### src/rtl/sync_rca_pipe_if.sv
// Operand/result handshake bundle for the pipelined ripple-carry adder/subtractor.
// The master drives operands and out_ready; the slave (the adder) drives in_ready and results.
interface sync_rca_pipe_if #(
  parameter int WIDTH = 8
);
  logic             in_valid;
  logic             in_ready;
  logic [WIDTH-1:0] a;
  logic [WIDTH-1:0] b;
  logic             cin;
  logic             sub;
  logic             out_valid;
  logic             out_ready;
  logic [WIDTH-1:0] sum;
  logic             cout;
  logic             ovf;

  modport master (
    output in_valid, a, b, cin, sub, out_ready,
    input  in_ready, out_valid, sum, cout, ovf
  );

  modport slave (
    input  in_valid, a, b, cin, sub, out_ready,
    output in_ready, out_valid, sum, cout, ovf
  );
endinterface

### src/rtl/sync_rca_pipe.sv
// Pipelined ripple-carry adder/subtractor: B result bits are resolved per stage, the
// carry ripples stage to stage, and the whole pipe stalls as one under backpressure.
module sync_rca_pipe #(
  parameter int WIDTH = 8,
  parameter int B     = 2
) (
  input  logic          clk,
  input  logic          rst,
  sync_rca_pipe_if.slave bus
);
  localparam int S = WIDTH / B;

  logic             en;
  logic [S-1:0]     vld_q;
  logic [WIDTH-1:0] b_eff;
  logic             c0;

  function automatic logic [B:0] slice_add(input logic [B-1:0] x,
                                           input logic [B-1:0] y,
                                           input logic         ci);
    return {1'b0, x} + {1'b0, y} + {{B{1'b0}}, ci};
  endfunction

  // The pipe only moves when the output slot is empty or being drained.
  assign en           = ~vld_q[S-1] | bus.out_ready;
  assign bus.in_ready = en;

  // Subtraction is a + ~b + 1, so sub forces the stage-0 carry-in high.
  assign b_eff = bus.sub ? ~bus.b : bus.b;
  assign c0    = bus.sub | bus.cin;

  always_ff @(posedge clk or posedge rst) begin
    if (rst) begin
      vld_q <= '0;
    end else if (en) begin
      vld_q[0] <= bus.in_valid;
      for (int k = 1; k < S; k++) begin
        vld_q[k] <= vld_q[k-1];
      end
    end
  end

  for (genvar k = 0; k < S; k++) begin : g_st
    localparam int REM = WIDTH - (k + 1) * B;

    logic [B-1:0]         a_s;
    logic [B-1:0]         b_s;
    logic                 c_s;
    logic [B:0]           add_r;
    logic [(k+1)*B-1:0]   psum_d;
    logic [(k+1)*B-1:0]   s_q;
    logic                 c_q;

    // ---- stage k input: operand slice plus carry from the previous stage ----
    if (k == 0) begin : g_first
      assign a_s    = bus.a[B-1:0];
      assign b_s    = b_eff[B-1:0];
      assign c_s    = c0;
      assign psum_d = add_r[B-1:0];
    end else begin : g_next
      assign a_s    = g_st[k-1].g_up.a_q[B-1:0];
      assign b_s    = g_st[k-1].g_up.b_q[B-1:0];
      assign c_s    = g_st[k-1].c_q;
      assign psum_d = {add_r[B-1:0], g_st[k-1].s_q};
    end

    assign add_r = slice_add(a_s, b_s, c_s);

    // Upper operand bits travel alongside, shifted so the next slice sits at bit 0.
    if (REM > 0) begin : g_up
      logic [REM-1:0] a_d;
      logic [REM-1:0] b_d;
      logic [REM-1:0] a_q;
      logic [REM-1:0] b_q;

      if (k == 0) begin : g_src
        assign a_d = bus.a[WIDTH-1:B];
        assign b_d = b_eff[WIDTH-1:B];
      end else begin : g_src
        assign a_d = g_st[k-1].g_up.a_q[REM+B-1:B];
        assign b_d = g_st[k-1].g_up.b_q[REM+B-1:B];
      end

      always_ff @(posedge clk) begin
        if (en) begin
          a_q <= a_d;
          b_q <= b_d;
        end
      end
    end

    // ---- stage k register: partial sum and carry (last stage is the output) ----
    if (k < S - 1) begin : g_mid
      always_ff @(posedge clk) begin
        if (en) begin
          s_q <= psum_d;
          c_q <= add_r[B];
        end
      end
    end else begin : g_msb
      logic cmsb;
      logic ovf_q;

      // Carry into bit WIDTH-1 recovered from that bit's sum and operands.
      assign cmsb = add_r[B-1] ^ a_s[B-1] ^ b_s[B-1];

      always_ff @(posedge clk or posedge rst) begin
        if (rst) begin
          s_q   <= '0;
          c_q   <= 1'b0;
          ovf_q <= 1'b0;
        end else if (en) begin
          s_q   <= psum_d;
          c_q   <= add_r[B];
          ovf_q <= cmsb ^ add_r[B];
        end
      end
    end
  end

  assign bus.out_valid = vld_q[S-1];
  assign bus.sum       = g_st[S-1].s_q;
  assign bus.cout      = g_st[S-1].c_q;
  assign bus.ovf       = g_st[S-1].g_msb.ovf_q;
endmodule

### src/flat_wrapper.sv
// flat-port wrapper written by rule: the top's interface ports become plain ports
module sync_rca_pipe_flat 
#(
  parameter int WIDTH = 8,
  parameter int B     = 2
)
  (clk, rst, bus_in_valid, bus_a, bus_b, bus_cin, bus_sub, bus_out_ready, bus_in_ready, bus_out_valid, bus_sum, bus_cout, bus_ovf);
  sync_rca_pipe_if #(.WIDTH(WIDTH)) bus_i ();
  input  logic clk;
  input  logic rst;
  input wire logic [$bits(bus_i.in_valid)-1:0] bus_in_valid;
  input wire logic [$bits(bus_i.a)-1:0] bus_a;
  input wire logic [$bits(bus_i.b)-1:0] bus_b;
  input wire logic [$bits(bus_i.cin)-1:0] bus_cin;
  input wire logic [$bits(bus_i.sub)-1:0] bus_sub;
  input wire logic [$bits(bus_i.out_ready)-1:0] bus_out_ready;
  output wire logic [$bits(bus_i.in_ready)-1:0] bus_in_ready;
  output wire logic [$bits(bus_i.out_valid)-1:0] bus_out_valid;
  output wire logic [$bits(bus_i.sum)-1:0] bus_sum;
  output wire logic [$bits(bus_i.cout)-1:0] bus_cout;
  output wire logic [$bits(bus_i.ovf)-1:0] bus_ovf;
  assign bus_i.in_valid = bus_in_valid;
  assign bus_i.a = bus_a;
  assign bus_i.b = bus_b;
  assign bus_i.cin = bus_cin;
  assign bus_i.sub = bus_sub;
  assign bus_i.out_ready = bus_out_ready;
  assign bus_in_ready = bus_i.in_ready;
  assign bus_out_valid = bus_i.out_valid;
  assign bus_sum = bus_i.sum;
  assign bus_cout = bus_i.cout;
  assign bus_ovf = bus_i.ovf;
  sync_rca_pipe #(.WIDTH(WIDTH), .B(B)) u_core (.clk(clk), .rst(rst), .bus(bus_i));
endmodule
### config.mk
export PLATFORM = ihp-sg13g2
export DESIGN_NAME = sync_rca_pipe_flat
export DESIGN_NICKNAME = d
export VERILOG_FILES = /design/src/rtl/sync_rca_pipe_if.sv /design/src/rtl/sync_rca_pipe.sv /design/src/flat_wrapper.sv
export SDC_FILE = /design/constraint.sdc
export NUM_CORES = 1
export LEC_CHECK = 0
export ABC_AREA = 1
export BUFFER_PORTS_ARGS = -buffer_cell sg13g2_buf_2
export CAP_MARGIN = 30
export CORE_MARGIN = 20
export CORE_UTILIZATION = 40
export CTS_BUF_LIST = sg13g2_buf_8
export DETAILED_ROUTE_END_ITERATION = 8
export GPL_ROUTABILITY_DRIVEN = 0
export PLACE_DENSITY = 0.59
export SLEW_MARGIN = 40
export SYNTH_ARGS = -nofsm -noshare
export SYNTH_HDL_FRONTEND = slang
export SYNTH_SLANG_ARGS = --single-unit
### constraint.sdc
create_clock -name clk -period 1.1 [get_ports clk]
set_input_delay 0 -clock clk [delete_from_list [all_inputs] [get_ports clk]]
set_output_delay 0 -clock clk [all_outputs]
set_load 0.01 [all_outputs]
==> impl_metrics.json <==
{
  "maxUsedRoutingLayer": "Metal4",
  "critical_path_class": "register to register",
  "die_h_um": 143.6,
  "postLayoutCoreUtil": 0.5089,
  "critPathMaxFanout": 8,
  "worst_setup_path_start_kind": "register",
  "yosys_warnings": 1,
  "timing.fmax_ghz": 0.9914,
  "cts_sinks": 53,
  "grtUsageTotal": 0.04393,
  "dp_cells": 294,
  "grt_max_degree": 9,
  "p_per_area_mw_per_mm2": 1270,
  "p_int_uw": 5117,
  "initial_core_util": 0.4233,
  "leakage_uw": 0.3375,
  "critPathSlowestCell": "buf_1",
  "port_buffers": 33,
  "maxSlewViolCount": 0,
  "syn_avg_cell_area_um2": 20.15,
  "setup_violations": 0,
  "fp-row-count": 26,
  "wl_per_cell_um": 19.50,
  "ant_nets": 0,
  "syn_inst": 213,
  "core_mm2": 0.01014,
  "clockBufferDepth": 2,
  "stdcell_count": 309,
  "ios": 34,
  "cp.arrival_ps": 1070,
  "vias": 1503,
  "die-area_mm2": 0.02062,
  "rsz0062_at_grt": "false",
  "worstSkewPairLatency_ps": 170,
  "cp_cell_sequence": "nor2b_1, buf_2, buf_1, mux2_1",
  "crit_family": "buffers and inverters",
  "first_iter_violations": 49,
  "drc": 0,
  "crit_path_end_kind": "register",
  "grt_antenna_before_repair": 0,
  "synth_seq_area_share": 0.6048,
  "p_switching_uw": 1437,
  "synth_top_cell_area_share": 0.6048,
  "root_buffer": "buf_8",
  "power_frac_comb": 0.226,
  "tap_cells": 0,
  "clockPowerShare": 0.161,
  "fin_crit_sh": 0.9170,
  "ir_worst_vdd_uv": 13740,
  "cpPeakStageDelay_ps": 190,
  "wl_metal3_mm": 2.835,
  "grt_overflow": 0,
  "drt_pass1_iterations": 4,
  "die_w_um": 143.6,
  "grt_pass1_vias": 1625,
  "yosysMostFrequentCell": "dfrbpq_1",
  "ys_seq_elements": 53,
  "cts_setup_buffers": 0,
  "wl_mm": 6.025,
  "cts_buffers": 9,
  "drive_above_1_share": 0.1748,
  "diodes": 0,
  "grt_pass1_wl_mm": 9.734,
  "dpl.hpwl_mm": 4.697,
  "cts_tree": "built",
  "synth_top_area_cell": "dfrbpq_1",
  "relSlewSlack": 0.9133,
  "wl_metal2_mm": 3.179,
  "maxCapViolCount": 0,
  "wl_metal4_um": 10,
  "vias_per_cell": 4.864,
  "worstHoldPathType": "input pin to register",
  "final_net_count": 330,
  "syn2layout_area_growth_pct": 20.25,
  "clkTransAtPathRegs_ps": 30,
  "p_seq_frac": 0.613,
  "synth.cell_area_mm2": 0.004293,
  "worst_slew_pin_slew_ps": 217.5,
  "drv_fanout": 0,
  "final.setup.tns_ps": 0,
  "synth_area_leaders": "dfrbpq_1 (60%), mux2_1 (9.3%), nand2_1 (5.7%)",
  "crit_required_ps": 1160,
  "htree_levels": 3,
  "ys_types": 23,
  "finalHoldViolations": 0,
  "finalCriticalPeriod_ps": 1009,
  "ys_top_cells_by_count": "dfrbpq_1 (53), nand2_1 (34), mux2_1 (22), o21ai_1 (18), inv_1 (14)",
  "switching_share": 0.2192,
  "clock_skew_ps": 1.275,
  "cp_num_buf_inv": 2,
  "ys.flop_type": "dfrbpq_1",
  "status": "finished clean"
}
flip-flops by register name, indices dropped and copies added (netlist names):
signal	count
u_core.g_st.g_up.a_q	12
u_core.g_st.g_up.b_q	12
u_core.g_st.s_q	12
u_core.bus.sum	8
u_core.vld_q	4
u_core.g_st.c_q	3
u_core.bus.cout	1
u_core.bus.ovf	1
cells by family (layout without fill, tap and decap cells):
family	Yosys count	after routing	synth area share
simple gates	62	62	0.1141
buf+inv	24	82	0.05452
other cells	1	39	0.001691
mux	22	22	0.09298
compound gates	33	33	0.07100
flops	53	53	0.6048
xor+xnor	18	18	0.06086
metrics by stage:
step / setup WS [ps] / hold WS (ps) / total power [µW] / cell area [µm²]
finish: 91.32 / 17.42 / 6554 / 5162
global route: 19.07 / 3.154 / 6931 / 5162
CTS: 93.38 / 0.2131 / 6643 / 5146
detailed placement: 104.5 / 178.6 / 5560 / 4884
global placement: 152.1 / 175.7 / 5514 / 4884
floorplan: 255.2 / 114.1 / 5075 / 4569
final timing paths:
check	slack (ps)	end	cells past startpoint	start
min reg2reg	290	u_core.g_st[0].g_up.b_q[2]	2	u_core.g_st[0].g_up.b_q[2]
max in group asynchronous	690	u_core.vld_q[3]	3	rst
min in group asynchronous	190	u_core.bus.cout	2	rst
min	20	u_core.g_st[0].g_up.a_q[0]	2	bus_a[2]
max	90	u_core.vld_q[0]	4	u_core.vld_q[3]
max reg2reg	90	u_core.vld_q[0]	4	u_core.vld_q[3]
placed cells by master (no fill, tap or decap):
master,instances
a21oi_1,13
nor2b_2,2
mux2_1,22
o21ai_1,18
buf_2,40
nand3_1,5
inv_1,17
a21o_1,1
buf_1,12
xor2_1,6
or2_1,2
nor2_1,12
nand2_1,34
nand2b_1,1
nand2_2,2
nor3_1,1
tiehi,39
dfrbpq_1,53
xnor2_1,12
buf_8,10
nor2b_1,3
a22oi_1,1
dlygate4sd3_1,3
repair_timing:
action                     CTS  global route
resized for setup            0             0
setup endpoints to repair    0             0
hold endpoints to repair     2             1
hold buffers                 2             1
cell type report:
| type | instances | area (µm²) |
|---|---|---|
| clock inverter | 3 | 16.33 |
| fill | 593 | 4981 |
| inverter | 14 | 76.20 |
| timing repair buffer | 56 | 522.5 |
| clock buffer | 9 | 212.3 |
| sequential | 53 | 2596 |
| tie | 39 | 283.0 |
| multi-input combinational | 135 | 1455 |
power groups by stage:
stage | clock network (µW) | logic [µW] | registers, µW
6_report | 1050 | 1480 | 4020
5_1_grt | 1160 | 1680 | 4100
4_1_cts | 1090 | 1510 | 4040
3_5_place_dp | 0 | 1500 | 4060
3_3_place_gp | 0 | 1470 | 4050
2_1_floorplan | 0 | 1080 | 4000
worst reg2reg max path, delay by kind of cell, from the launching register on:
kind	cells	stage delay (ps)
buffers and inverters	2	360
DFF	1	180
muxes	1	190
and+or+nand+nor	1	160
routing by layer:
metal	vias to the layer above	track usage
Metal5	-	0
Metal3	2	0.07338
Metal2	613	0.1060
Metal1	888	-
Metal4	0	0
(Power assumes the default switching activity.)
